[src/rtl/push_stack_pkg.sv]
// Shared encodings for the push-stack datapath: push source selects and shift directions.
package push_stack_pkg;

  typedef enum logic [2:0] {
    SRC_ALU   = 3'b000,
    SRC_B     = 3'b001,
    SRC_SHIFT = 3'b010,
    SRC_MEM   = 3'b011,
    SRC_IMM   = 3'b100,
    SRC_SE    = 3'b101,
    SRC_TOP   = 3'b110,
    SRC_DUP   = 3'b111
  } pushSrcE;

  localparam logic SHIFT_LEFT  = 1'b0;
  localparam logic SHIFT_RIGHT = 1'b1;

endpackage

[src/rtl/push_stack_unit_if.sv]
// Operand, control and status bundle between a driving datapath and push_stack_unit.
interface push_stack_unit_if #(
  parameter int WIDTH = 16,
  parameter int DEPTH = 8
);
  localparam int CNT_W = $clog2(DEPTH) + 1;

  logic [2:0]       push_src;
  logic [WIDTH-1:0] alu_out;
  logic [WIDTH-1:0] b_val;
  logic [WIDTH-1:0] a_val;
  logic [WIDTH-1:0] mem_out;
  logic [WIDTH-1:0] se_val;
  logic [15:0]      ir;
  logic             shift_en;
  logic             shift_dir;
  logic             shamt_src;
  logic             shift_rot;
  logic             push;
  logic             pop;
  logic [WIDTH-1:0] push_val;
  logic [WIDTH-1:0] top;
  logic [CNT_W-1:0] count;
  logic             full;
  logic             empty;
  logic             overflow;
  logic             underflow;

  modport master (
    output push_src, alu_out, b_val, a_val, mem_out, se_val, ir,
           shift_en, shift_dir, shamt_src, shift_rot, push, pop,
    input  push_val, top, count, full, empty, overflow, underflow
  );

  modport slave (
    input  push_src, alu_out, b_val, a_val, mem_out, se_val, ir,
           shift_en, shift_dir, shamt_src, shift_rot, push, pop,
    output push_val, top, count, full, empty, overflow, underflow
  );

endinterface

[src/rtl/push_shifter.sv]
// Combinational barrel shifter for the push datapath; rotation exists only when
// PUSH_STACK_ROTATE_EN is defined, otherwise rot is ignored.
module push_shifter
  import push_stack_pkg::*;
#(
  parameter int WIDTH   = 16,
  parameter int SHAMT_W = 4
) (
  input  logic [WIDTH-1:0]   din,
  input  logic [SHAMT_W-1:0] shamt,
  input  logic               dir,
  input  logic               rot,
  output logic [WIDTH-1:0]   dout
);

  logic [WIDTH-1:0] logicalLeft;
  logic [WIDTH-1:0] logicalRight;

  assign logicalLeft  = din << shamt;
  assign logicalRight = din >> shamt;

`ifdef PUSH_STACK_ROTATE_EN
  logic [WIDTH-1:0] rotLeft;
  logic [WIDTH-1:0] rotRight;

  // Shifting by WIDTH yields zero, so shamt 0 still passes din through untouched.
  assign rotLeft  = logicalLeft  | (din >> (WIDTH - int'(shamt)));
  assign rotRight = logicalRight | (din << (WIDTH - int'(shamt)));

  always_comb begin
    dout = logicalLeft;
    if (rot) begin
      dout = (dir == SHIFT_RIGHT) ? rotRight : rotLeft;
    end else begin
      dout = (dir == SHIFT_RIGHT) ? logicalRight : logicalLeft;
    end
  end
`else
  logic unusedRot;
  assign unusedRot = rot;

  always_comb begin
    dout = (dir == SHIFT_RIGHT) ? logicalRight : logicalLeft;
  end
`endif

endmodule

[src/rtl/push_stack_unit.sv]
// Push-source mux, shift register and LIFO stack with sticky overflow/underflow flags.
// Rotation support in the shifter is enabled by defining PUSH_STACK_ROTATE_EN.
module push_stack_unit
  import push_stack_pkg::*;
#(
  parameter int WIDTH   = 16,
  parameter int DEPTH   = 8,
  parameter int SHAMT_W = 4
) (
  input logic              clk,
  input logic              reset,
  push_stack_unit_if.slave bus
);

  localparam int ADDR_W = $clog2(DEPTH);
  localparam int CNT_W  = ADDR_W + 1;

  logic [WIDTH-1:0]   mem [DEPTH];
  logic [CNT_W-1:0]   countQ;
  logic [WIDTH-1:0]   topQ;
  logic [WIDTH-1:0]   shiftQ;
  logic               overflowQ;
  logic               underflowQ;

  logic [WIDTH-1:0]   pushVal;
  logic [WIDTH-1:0]   shiftRes;
  logic [SHAMT_W-1:0] shamt;
  pushSrcE            srcSel;
  logic               isFull;
  logic               isEmpty;

  logic               memWe;
  logic [ADDR_W-1:0]  memAddr;
  logic [ADDR_W-1:0]  belowIdx;
  logic [CNT_W-1:0]   countNext;
  logic [WIDTH-1:0]   topNext;
  logic               setOverflow;
  logic               setUnderflow;

  logic               unusedIrHigh;
  assign unusedIrHigh = ^bus.ir[15:8];

  assign isFull   = (countQ == CNT_W'(DEPTH));
  assign isEmpty  = (countQ == '0);
  assign belowIdx = countQ[ADDR_W-1:0] - ADDR_W'(2);
  assign srcSel   = pushSrcE'(bus.push_src);
  assign shamt    = bus.shamt_src ? bus.b_val[SHAMT_W-1:0] : bus.ir[SHAMT_W+1:2];

  always_comb begin
    pushVal = topQ;
    case (srcSel)
      SRC_ALU:   pushVal = bus.alu_out;
      SRC_B:     pushVal = bus.b_val;
      SRC_SHIFT: pushVal = shiftQ;
      SRC_MEM:   pushVal = bus.mem_out;
      SRC_IMM:   pushVal = {{(WIDTH-8){1'b0}}, bus.ir[7:0]};
      SRC_SE:    pushVal = bus.se_val;
      default:   pushVal = topQ;
    endcase
  end

  push_shifter #(
    .WIDTH  (WIDTH),
    .SHAMT_W(SHAMT_W)
  ) shifter (
    .din  (bus.a_val),
    .shamt(shamt),
    .dir  (bus.shift_dir),
    .rot  (bus.shift_rot),
    .dout (shiftRes)
  );

  always_ff @(posedge clk) begin
    if (!reset) begin
      shiftQ <= '0;
    end else if (bus.shift_en) begin
      shiftQ <= shiftRes;
    end
  end

  // Push+pop on a non-empty stack overwrites the top slot; on an empty stack it is a plain push.
  always_comb begin
    memWe        = 1'b0;
    memAddr      = countQ[ADDR_W-1:0];
    countNext    = countQ;
    topNext      = topQ;
    setOverflow  = 1'b0;
    setUnderflow = 1'b0;
    if (bus.push && bus.pop && !isEmpty) begin
      memWe   = 1'b1;
      memAddr = countQ[ADDR_W-1:0] - 1'b1;
      topNext = pushVal;
    end else if (bus.push) begin
      if (isFull) begin
        setOverflow = 1'b1;
      end else begin
        memWe     = 1'b1;
        countNext = countQ + 1'b1;
        topNext   = pushVal;
      end
    end else if (bus.pop) begin
      if (isEmpty) begin
        setUnderflow = 1'b1;
      end else begin
        countNext = countQ - 1'b1;
        topNext   = (countQ == CNT_W'(1)) ? '0 : mem[belowIdx];
      end
    end
  end

  always_ff @(posedge clk) begin
    if (reset && memWe) begin
      mem[memAddr] <= pushVal;
    end
  end

  always_ff @(posedge clk) begin
    if (!reset) begin
      countQ     <= '0;
      topQ       <= '0;
      overflowQ  <= 1'b0;
      underflowQ <= 1'b0;
    end else begin
      countQ     <= countNext;
      topQ       <= topNext;
      overflowQ  <= overflowQ | setOverflow;
      underflowQ <= underflowQ | setUnderflow;
    end
  end

  assign bus.push_val  = pushVal;
  assign bus.top       = topQ;
  assign bus.count     = countQ;
  assign bus.full      = isFull;
  assign bus.empty     = isEmpty;
  assign bus.overflow  = overflowQ;
  assign bus.underflow = underflowQ;

endmodule

[src/flat_wrapper.sv]
// flat-port wrapper written by rule: the top's interface ports become plain ports
module push_stack_unit_flat import push_stack_pkg::*;
#(
  parameter int WIDTH   = 16,
  parameter int DEPTH   = 8,
  parameter int SHAMT_W = 4
)
  (clk, reset, bus_push_src, bus_alu_out, bus_b_val, bus_a_val, bus_mem_out, bus_se_val, bus_ir, bus_shift_en, bus_shift_dir, bus_shamt_src, bus_shift_rot, bus_push, bus_pop, bus_push_val, bus_top, bus_count, bus_full, bus_empty, bus_overflow, bus_underflow);
  push_stack_unit_if #(.WIDTH(WIDTH), .DEPTH(DEPTH)) bus_i ();
  input logic clk;
  input logic reset;
  input wire logic [$bits(bus_i.push_src)-1:0] bus_push_src;
  input wire logic [$bits(bus_i.alu_out)-1:0] bus_alu_out;
  input wire logic [$bits(bus_i.b_val)-1:0] bus_b_val;
  input wire logic [$bits(bus_i.a_val)-1:0] bus_a_val;
  input wire logic [$bits(bus_i.mem_out)-1:0] bus_mem_out;
  input wire logic [$bits(bus_i.se_val)-1:0] bus_se_val;
  input wire logic [$bits(bus_i.ir)-1:0] bus_ir;
  input wire logic [$bits(bus_i.shift_en)-1:0] bus_shift_en;
  input wire logic [$bits(bus_i.shift_dir)-1:0] bus_shift_dir;
  input wire logic [$bits(bus_i.shamt_src)-1:0] bus_shamt_src;
  input wire logic [$bits(bus_i.shift_rot)-1:0] bus_shift_rot;
  input wire logic [$bits(bus_i.push)-1:0] bus_push;
  input wire logic [$bits(bus_i.pop)-1:0] bus_pop;
  output wire logic [$bits(bus_i.push_val)-1:0] bus_push_val;
  output wire logic [$bits(bus_i.top)-1:0] bus_top;
  output wire logic [$bits(bus_i.count)-1:0] bus_count;
  output wire logic [$bits(bus_i.full)-1:0] bus_full;
  output wire logic [$bits(bus_i.empty)-1:0] bus_empty;
  output wire logic [$bits(bus_i.overflow)-1:0] bus_overflow;
  output wire logic [$bits(bus_i.underflow)-1:0] bus_underflow;
  assign bus_i.push_src = bus_push_src;
  assign bus_i.alu_out = bus_alu_out;
  assign bus_i.b_val = bus_b_val;
  assign bus_i.a_val = bus_a_val;
  assign bus_i.mem_out = bus_mem_out;
  assign bus_i.se_val = bus_se_val;
  assign bus_i.ir = bus_ir;
  assign bus_i.shift_en = bus_shift_en;
  assign bus_i.shift_dir = bus_shift_dir;
  assign bus_i.shamt_src = bus_shamt_src;
  assign bus_i.shift_rot = bus_shift_rot;
  assign bus_i.push = bus_push;
  assign bus_i.pop = bus_pop;
  assign bus_push_val = bus_i.push_val;
  assign bus_top = bus_i.top;
  assign bus_count = bus_i.count;
  assign bus_full = bus_i.full;
  assign bus_empty = bus_i.empty;
  assign bus_overflow = bus_i.overflow;
  assign bus_underflow = bus_i.underflow;
  push_stack_unit #(.WIDTH(WIDTH), .DEPTH(DEPTH), .SHAMT_W(SHAMT_W)) u_core (.clk(clk), .reset(reset), .bus(bus_i));
endmodule
[config.mk]
export PLATFORM = asap7
export DESIGN_NAME = push_stack_unit_flat
export DESIGN_NICKNAME = d
export VERILOG_FILES = /design/src/rtl/push_stack_pkg.sv /design/src/rtl/push_stack_unit_if.sv /design/src/rtl/push_shifter.sv /design/src/rtl/push_stack_unit.sv /design/src/flat_wrapper.sv
export SDC_FILE = /design/constraint.sdc
export NUM_CORES = 1
export LEC_CHECK = 0
export ABC_AREA = 1
export BUFFER_PORTS_ARGS = -buffer_cell BUFx2_ASAP7_75t_R
export CAP_MARGIN = 40
export CORE_MARGIN = 1
export CORE_UTILIZATION = 38
export CORNER = TC
export DETAILED_ROUTE_END_ITERATION = 8
export PLACE_DENSITY_LB_ADDON = 0.15
export SYNTH_ARGS = -nofsm -noshare
export SYNTH_HDL_FRONTEND = slang
export SYNTH_SLANG_ARGS = --single-unit
[constraint.sdc]
# times in ps, capacitances in fF
create_clock -name clk -period 624 [get_ports clk]
set_input_delay 0 -clock clk [delete_from_list [all_inputs] [get_ports clk]]
set_output_delay 0 -clock clk [all_outputs]
set_load 3 [all_outputs]
==> results of run 1 <==
==> repair_timing <==
action                     4_1_cts  5_1_grt
hold endpoints to repair       134        0
hold buffers                   155        0
setup endpoints to repair        0        0
==> layer usage <==
metal | part of all wire, % | global-route usage, %
M2 | 42 | 23.7
M3 | 50 | 20.8
M4 | 5.1 | 1.46
M5 | 3.3 | 2.51
M6 | 0 | 0
M7 | 0 | 0
==> final timing paths <==
kind / slack [ps] / endpoint / cells past startpoint
min reg2reg: 59 / u_core.mem[6][5] / 3
max reg2reg: 157 / u_core.mem[7][14] / 11
min: 4 / u_core.bus.top[12] / 7
max: 157 / u_core.mem[7][14] / 11
==> sequential cells by signal, summed over array words and instances, names as in the netlist <==
register / flops
u_core.mem: 128
u_core.bus.count: 4
u_core.bus.top: 16
u_core.shiftQ: 16
u_core.bus.underflow: 1
u_core.bus.overflow: 1
==> through the flow <==
| step | instance area (sq um) | power (mW) | setup WS (ps) | std cells | hold slack [ps] |
|---|---|---|---|---|---|
| floorplan | 165 | 1.20 | 288 | 1349 | 2.56 |
| global placement | 172 | 1.29 | 178 | 1559 | 31.6 |
| detailed placement | 172 | 1.29 | 178 | 1559 | 32.3 |
| CTS | 189 | 1.61 | 165 | 1746 | 0.322 |
| global route | 189 | 1.66 | 144 | 1746 | 2.22 |
| finish | 189 | 1.60 | 157 | 1746 | 3.93 |
==> cell families (layout without fill, tap and decap cells) <==
logic type | count (synthesis) | after routing | share of synthesized area, %
flops | 166 | 166 | 29.4
simple gates | 214 | 214 | 12.5
compound gates | 654 | 654 | 46.5
xor+xnor | 4 | 4 | 0.389
buf+inv | 311 | 556 | 11.3
==> power by group <==
group	switching (mW)	internal, mW	leakage (nW)
clock	0.133	0.164	8.17
sequential	0.0435	0.536	37.6
combinational	0.468	0.254	105
total	0.645	0.954	151
==> final cells by class <==
type / count / area (sq um) / share of cell area [%]
flip-flops and latches: 166 / 48.4 / 25.6
repair buffers: 306 / 22.6 / 12.0
well taps: 152 / 4.43 / 2.35
inverters: 218 / 9.83 / 5.20
clock buffers: 22 / 4.64 / 2.45
multi-input cells: 872 / 97.8 / 51.8
clock inverters: 10 / 1.18 / 0.625
==> placed cells by master (no fill, tap or decap), types with 11 or more instances in the layout <==
| cell type | count |
|---|---|
| BUFx3 | 12 |
| AOI22x1 | 23 |
| NAND3x1 | 13 |
| OA21x2 | 37 |
| OR3x1 | 26 |
| NAND2x1 | 88 |
| AO21x1 | 82 |
| INVx1 | 203 |
| AOI21x1 | 141 |
| AO22x1 | 19 |
| NAND2x2 | 11 |
| DFFHQNx1 | 166 |
| AOI221x1 | 25 |
| INVx2 | 13 |
| AND3x1 | 21 |
| OAI21x1 | 321 |
| NOR2x1 | 39 |
| BUFx10 | 17 |
| BUFx2 | 293 |
==> critical path, stage by stage, from the launching register on <==
cell,delay [ps]
DFFHQNx1,79
NAND2x2,36
NOR2x2,23
NOR2x2,21
NAND2x2,26
NAND2x1,25
OAI21x1,30
NAND2x1,95
BUFx6f,55
OAI21x1,17
OAI21x1,12
BUFx2,22
==> impl_metrics.json, run 1 <==
{
  "outcome": "complete, no violations",
  "async_flop_share_pct": 0,
  "track_usage_pct": 10.0,
  "critical_path.startpoint": "u_core.bus.count[1]",
  "viasPerCell": 7.45,
  "port_buffer_count": 137,
  "clock_sinks": 166,
  "synth_top_area_cell": "DFFHQNx1",
  "yosysWarnings": 1,
  "worstHoldStart": "bus_se_val[12]",
  "num-nets-final": 1688,
  "setup_tns_ps": 0,
  "floorplan.rows": 76,
  "gp_routability_congestion": 0.573,
  "netlist.area_leader.share_pct": 29.4,
  "wl_mm": 4.35,
  "clockRootBuffer": "BUFx4",
  "crit_path_max_fanout": 18,
  "synth_cells": 1349,
  "effective_utilization_at_floorplan_pct": 38.6,
  "post_cts_resize_count": 0,
  "ioPinCount": 147,
  "clk_path_buf_depth": 2,
  "finalMaxSlewViolations": 0,
  "post-dp-hpwl_mm": 2.97,
  "grt_pass1_wl_mm": 6.57,
  "critical_path_class": "reg2reg",
  "maxSlewHeadroom_pct": 20.6,
  "vias_in_the_first_global_route": 11800,
  "final_cycle_share_pct": 74.8,
  "detailroute.via_count": 13000,
  "netlist-cell-type-count": 33,
  "critical_path.reg2reg.startpoint": "u_core.bus.count[1]",
  "final_core_density_pct": 44.3,
  "post-synth-top-count-cell": "OAI21x1",
  "worst_setup_path_start_kind": "register",
  "synth.ff_latch_count": 166,
  "layout_cell_share_with_drive_strength_beyond_1_pct": 26.3,
  "worst-endpoint-required_ps": 696,
  "final_antenna_net_count": 0,
  "netlist_area_sq_um": 165,
  "num_antenna_cells": 0,
  "detailroute.wirelength.m4_um": 223,
  "number_of_drc_markers_after_the_initial_detailed_route_iteration": 150,
  "finalSetupViolCount": 0,
  "wl_m3_mm": 2.17,
  "commonest_cells_in_the_synthesized_netlist": "OAI21x1, INVx1, DFFHQNx1",
  "total_overflow_reported_by_the_global_router": 0,
  "clock_slew_at_reported_path_ffs_ps": 18,
  "power_density_mw_per_mm2": 8470,
  "hold_viol": 0,
  "worst-slew-pin-transition_ps": 254,
  "finClkSkew_ps": 6.75,
  "worstSetupEndpointType": "register",
  "area_delta_synth_final_pct": 14.7,
  "die_footprint_sq_um": 521,
  "core-area_sq_um": 427,
  "insertion_delay_ps": 87,
  "arrival_ps": 539,
  "detail_route.wl_per_cell_um": 2.49,
  "number_of_h_tree_branching_levels": 4,
  "layout.filler_cells": 2278,
  "clock_tree_from_tritoncts": "built",
  "min-delay-path-class": "in2reg",
  "die_width_um": 22.8,
  "route.detailed.drc": 0,
  "synthFlopType": "DFFHQNx1",
  "cap_viol_max_count": 0,
  "timing.fmax_ghz": 2.14,
  "wl_m2_mm": 1.81,
  "yosysSeqAreaShare_pct": 29.4,
  "grt_start_max_net_pins": 65,
  "total_leakage_power_nw": 151,
  "post-route-min-period_ps": 467,
  "post-cts-setup-buffers": 0,
  "synth_top_cells_by_area": "DFFHQNx1, OAI21x1, AOI21x1",
  "grt_setup_unrepaired": "no",
  "worst_vdd_ir_v": 0.00354,
  "syn_avg_cell_area_sq_um": 0.122,
  "first_pass_iteration_count_of_the_detailed_router": 4,
  "synth.net_count": 1456,
  "cts_buffers": 17,
  "die_height_um": 22.8
}
Note: power is estimated with default switching activity, not from simulation.
==> run 2: changes to the inputs <==
Settings changed: ABC_AREA 1 to 0.
Clock period 624 ps to 432 ps, I/O delays scaled along.
==> run 2 against run 1 <==
Die area shrank 7.7%; clock-buffer cell count is 3 higher; sequential power is 62% higher; utilization down 1.5 points; synthesized cell count decreased by 10%; clock power up 63%; clock skew fell by 0.89 ps; critical path type unchanged; register-to-register slack lost 89 ps.
==> impl_metrics.json, run 2 <==
{
  "netlist_area_sq_um": 151,
  "route.detailed.drc": 0,
  "viasPerCell": 8.14,
  "clk_network_pwr_share_pct": 19.0,
  "critical_path.cell_chain": "AND3x2 -> AND2x2 -> OR3x1 -> OR3x2 -> NAND2x1 -> OA21x2",
  "post-cts-setup-buffers": 0,
  "num_antenna_cells": 0,
  "worst_setup_path_start_kind": "register",
  "core-area_sq_um": 392,
  "yosysWarnings": 1,
  "synth_top_cells_by_area": "DFFHQNx1, OA21x2, NAND2x1",
  "port_buffer_count": 137,
  "clk_path_buf_depth": 2,
  "die_height_um": 21.9,
  "hold_buffers": 21,
  "largest_register_ffs": 128,
  "critical_path_class": "reg2reg",
  "detail_route.wl_per_cell_um": 2.77,
  "effective_utilization_at_floorplan_pct": 38.5,
  "total_leakage_power_nw": 149,
  "hold_viol": 0,
  "track_usage_pct": 10.0,
  "critPathSlowestCell": "OR3x2",
  "number_of_h_tree_branching_levels": 4,
  "timing.fmax_ghz": 2.75,
  "detailroute.via_count": 12000,
  "clock_tree_from_tritoncts": "built",
  "final_cycle_share_pct": 84.2,
  "synth_cells": 1211,
  "vias_in_the_first_global_route": 10500,
  "share_comb_of_total_power_pct": 44.2,
  "wl_mm": 4.08,
  "top_register": "u_core.mem",
  "setup_tns_ps": 0,
  "power_frac_seq_pct": 36.8,
  "critPathBufInv": 0,
  "critical_path.top_delay_family": "simple AND/OR/NAND/NOR gates",
  "num-nets-final": 1421,
  "finalSetupViolCount": 0,
  "synth_top_area_cell": "DFFHQNx1",
  "synth.net_count": 1318,
  "worst_vdd_ir_v": 0.00394,
  "layout_cell_share_with_drive_strength_beyond_1_pct": 46.0,
  "area_delta_synth_final_pct": 11.0,
  "synthFlopType": "DFFHQNx1",
  "commonest_cells_in_the_synthesized_netlist": "DFFHQNx1, OA21x2, NAND2x1",
  "worst-endpoint-required_ps": 504,
  "layout.cells.most_common_list": "DFFHQNx1, OA21x2, BUFx2",
  "worstSetupEndpointType": "register",
  "number_of_drc_markers_after_the_initial_detailed_route_iteration": 301,
  "finClkSkew_ps": 5.86,
  "clock_sinks": 166,
  "most_common_cell_after_layout_fill_and_taps_aside": "DFFHQNx1",
  "post-dp-hpwl_mm": 2.89,
  "clock_slew_at_reported_path_ffs_ps": 18,
  "net-switching-power_mw": 0.849,
  "power.internal_mw": 1.70,
  "cap_viol_max_count": 0,
  "arrival_ps": 436,
  "layout.filler_cells": 1973,
  "syn_avg_cell_area_sq_um": 0.125,
  "final_core_density_pct": 42.7,
  "synth.ff_latch_count": 166,
  "clockRootBuffer": "BUFx4",
  "grt_setup_unrepaired": "no",
  "maxSlewHeadroom_pct": 47.7,
  "cts_buffers": 17,
  "async_flop_share_pct": 0,
  "first_pass_iteration_count_of_the_detailed_router": 4,
  "netlist.area_leader.share_pct": 32.1,
  "crit_path_max_fanout": 32,
  "grt_start_max_net_pins": 45,
  "die_footprint_sq_um": 481,
  "grt_pass1_wl_mm": 6.02,
  "yosysSeqAreaShare_pct": 32.1,
  "switching_share_pct": 33.3,
  "post_cts_resize_count": 0,
  "min-delay-path-class": "in2reg",
  "post-synth-top-count-cell": "DFFHQNx1",
  "ioPinCount": 147,
  "r2r_slack_ps": 68,
  "insertion_delay_ps": 86,
  "slowest_delay_ps": 89,
  "gp_routability_congestion": 0.576,
  "final_antenna_net_count": 0,
  "post-route-min-period_ps": 364,
  "floorplan.rows": 73,
  "power_density_mw_per_mm2": 15200,
  "netlist-cell-type-count": 42,
  "total_overflow_reported_by_the_global_router": 0,
  "die_width_um": 21.9,
  "worst-slew-pin-transition_ps": 167,
  "finalMaxSlewViolations": 0,
  "outcome": "complete, no violations"
}
-- run 2: power groups by stage --
stage | clock network (mW) | logic [mW] | registers [mW]
floorplan | 0 | 0.992 | 0.934
global placement | 0 | 1.12 | 0.956
detailed placement | 0 | 1.12 | 0.954
CTS | 0.488 | 1.13 | 0.939
global route | 0.502 | 1.18 | 0.950
finish | 0.484 | 1.13 | 0.939
-- run 2: area by class of cell --
type | count | area [sq um] | area share [%]
multi-input combinational | 886 | 90.7 | 54.2
sequential | 166 | 48.4 | 28.9
timing repair buffer | 196 | 15.2 | 9.06
clock buffer | 25 | 5.76 | 3.44
tap | 146 | 4.26 | 2.54
inverter | 47 | 2.11 | 1.26
clock inverter | 7 | 0.933 | 0.557
-- run 2: cell families after synthesis --
kind of cell	share of synthesized area, %
simple gates	21.4
buf+inv	7.75
compound gates	38.2
flops	32.1
xor+xnor	0.532
-- run 2: final timing paths --
path                                          start                 to  cells past startpoint
worst max-delay path            u_core.bus.count[1]   u_core.mem[7][6]                      6
worst min-delay path                  bus_shift_dir  u_core.shiftQ[14]                      6
worst max register to register  u_core.bus.count[1]   u_core.mem[7][6]                      6
worst min register to register    u_core.shiftQ[14]  u_core.shiftQ[14]                      1
-- run 2: worst reg2reg max path, stage by stage, from the launching register on --
cell and delay (ps):
DFFHQNx1 78, AND3x2 38, AND2x2 29, OR3x1 41
OR3x2 90, NAND2x1 49, OA21x2 26
-- run 2: stage by stage --
stage               std cells  total power, mW  worst slack, ps  hold WS [ps]  instance area, sq um
floorplan                1211             1.93              137          15.9                   151
global placement         1418             2.07             78.3          44.3                   159
detailed placement       1418             2.07             77.1          44.3                   159
CTS                      1471             2.56             77.6         0.379                   167
global route             1473             2.63             56.6          3.32                   167
finish                   1473             2.55             68.0          5.00                   167
-- run 2: per-layer routing --
layer | wire length [um] | up-vias | global-route usage (%)
M5 | 68 | 0 | 1.68
M6 | 0 | 0 | 0
M2 | 1710 | 6659 | 24.7
M3 | 1880 | 727 | 19.1
M4 | 426 | 76 | 3.52
M7 | 0 | - | 0
M1 | - | 4532 | -
==> run 3: changes to the inputs <==
Settings changed: ABC_AREA 0 to 1.
Clock period 432 ps to 310 ps, I/O delays scaled along.
==> run 3 against run 2 <==
Combinational power grew 39%; global-route usage grew 0.34 points; fmax grew 18%; final cell count grew 25%; sequential cell count is the same; largest power group unchanged; critical path depth grew 4.
==> impl_metrics.json, run 3 (synthesis results as in run 1) <==
{
  "outcome": "complete, no violations",
  "crit_path_max_fanout": 7,
  "final_core_density_pct": 47.1,
  "clock_tree_from_tritoncts": "built",
  "number_of_drc_markers_after_the_initial_detailed_route_iteration": 182,
  "grt_pass1_wl_mm": 6.83,
  "die_height_um": 22.8,
  "worst-endpoint-required_ps": 379,
  "worst_vdd_ir_v": 0.00575,
  "layout_cell_share_with_drive_strength_beyond_1_pct": 30.6,
  "most_common_cell_after_layout_fill_and_taps_aside": "OAI21x1",
  "hold_viol": 0,
  "num_antenna_cells": 0,
  "post-dp-hpwl_mm": 3.28,
  "port_buffer_count": 137,
  "power_density_mw_per_mm2": 16700,
  "total_overflow_reported_by_the_global_router": 0,
  "detailroute.via_count": 13300,
  "first_pass_iteration_count_of_the_detailed_router": 4,
  "final_antenna_net_count": 0,
  "grt_setup_unrepaired": "yes",
  "clockRootBuffer": "BUFx4",
  "die_width_um": 22.8,
  "clk_path_buf_depth": 2,
  "grt_start_max_net_pins": 40,
  "viasPerCell": 7.25,
  "final.hold.worst_slack_ps": 3.59,
  "ioPinCount": 147,
  "worst-slew-pin-transition_ps": 245,
  "totalPowerFinal_mw": 3.35,
  "largest_register_ffs": 128,
  "worst_setup_path_start_kind": "register",
  "total_leakage_power_nw": 173,
  "layout.filler_cells": 2245,
  "final_cell_count_no_fill": 1840,
  "post-route-min-period_ps": 309,
  "cap_viol_max_count": 0,
  "clock_slew_at_reported_path_ffs_ps": 18,
  "num-nets-final": 1782,
  "gp_routability_congestion": 0.581,
  "critical_path.startpoint": "u_core.bus.count[0]",
  "timing.fmax_ghz": 3.23,
  "clock_sinks": 166,
  "effective_utilization_at_floorplan_pct": 38.6,
  "track_usage_pct": 10.4,
  "critical_path_class": "reg2reg",
  "area_delta_synth_final_pct": 21.9,
  "critical_path.reg2reg.startpoint": "u_core.bus.count[0]",
  "worstSetupEndpointType": "register",
  "layout.cells.most_common_list": "OAI21x1, BUFx2, INVx1",
  "detailedPlace.worstSlack_ps": -3.78,
  "finalMaxSlewViolations": 0,
  "top_register": "u_core.mem",
  "cts_buffers": 17,
  "min-delay-path-class": "in2reg",
  "floorplan.rows": 76,
  "core-area_sq_um": 427,
  "wl_mm": 4.51,
  "post-place-cells": 1627,
  "setup_ws_ps": 0.748,
  "finalSetupViolCount": 0,
  "final_cycle_share_pct": 99.8,
  "vias_in_the_first_global_route": 12200,
  "number_of_h_tree_branching_levels": 4,
  "worstHoldStart": "bus_pop",
  "arrival_ps": 379,
  "detail_route.wl_per_cell_um": 2.45,
  "maxSlewHeadroom_pct": 23.4,
  "die_footprint_sq_um": 521,
  "insertion_delay_ps": 88,
  "route.detailed.drc": 0,
  "finClkSkew_ps": 6.12
}
run 3: layer usage:
metal | vias up | wire length [um] | GRT usage (%)
M6 | 0 | 0 | 0
M2 | 7411 | 1790 | 23.8
M3 | 567 | 2290 | 21.6
M1 | 5221 | - | -
M4 | 142 | 262 | 1.75
M5 | 0 | 168 | 3.05
M7 | - | 0 | 0
run 3: repair_timing:
item | 4_1_cts | 5_1_grt
resized for setup | 0 | 19
cloned | 0 | 2
endpoints found under the hold margin | 149 | 1
hold buffers | 168 | 1
pin swaps | 2 | 51
setup buffers | 4 | 7
setup endpoints to repair | 32 | 141
run 3: worst paths after layout:
kind,slack [ps],cells after the start,end
setup / recovery,0.7,10,u_core.mem[1][15]
hold / removal,4,6,u_core.bus.overflow
setup reg to reg,0.7,10,u_core.mem[1][15]
hold reg to reg,60,3,u_core.mem[6][3]
run 3: metrics by stage:
| step | TNS, ps | area, sq um |
|---|---|---|
| 6_report | 0 | 201 |
| 5_1_grt | -462 | 201 |
| 4_1_cts | 0 | 199 |
| 3_5_place_dp | -51.7 | 180 |
| 3_3_place_gp | -21.5 | 180 |
| 2_1_floorplan | -2432 | 165 |
run 3: worst max-delay path, cell delays in order, from the launching register on:
cell      delay [ps]
DFFHQNx1          65
NAND2x2           22
NOR2x2            16
NOR2x2            16
NAND2x2           19
XOR2x2            47
NAND2x2           21
INVx4             21
NAND2x2           17
BUFx3             29
OAI21x1           15
run 3: power by group:
group | internal, mW | switching, mW | total (mW)
registers | 1.08 | 0.0869 | 1.17
logic | 0.596 | 0.976 | 1.57
clock network | 0.333 | 0.278 | 0.611
total | 2.01 | 1.34 | 3.35
run 3: area by class of cell:
cell class,count,area [sq um],share of cell area (%)
clock inverter,11,1.84,0.915
multi-input combinational,872,97.8,48.7
sequential,166,48.4,24.1
timing repair buffer,400,33.9,16.9
clock buffer,21,4.56,2.27
tap,152,4.43,2.21
inverter,218,9.86,4.91
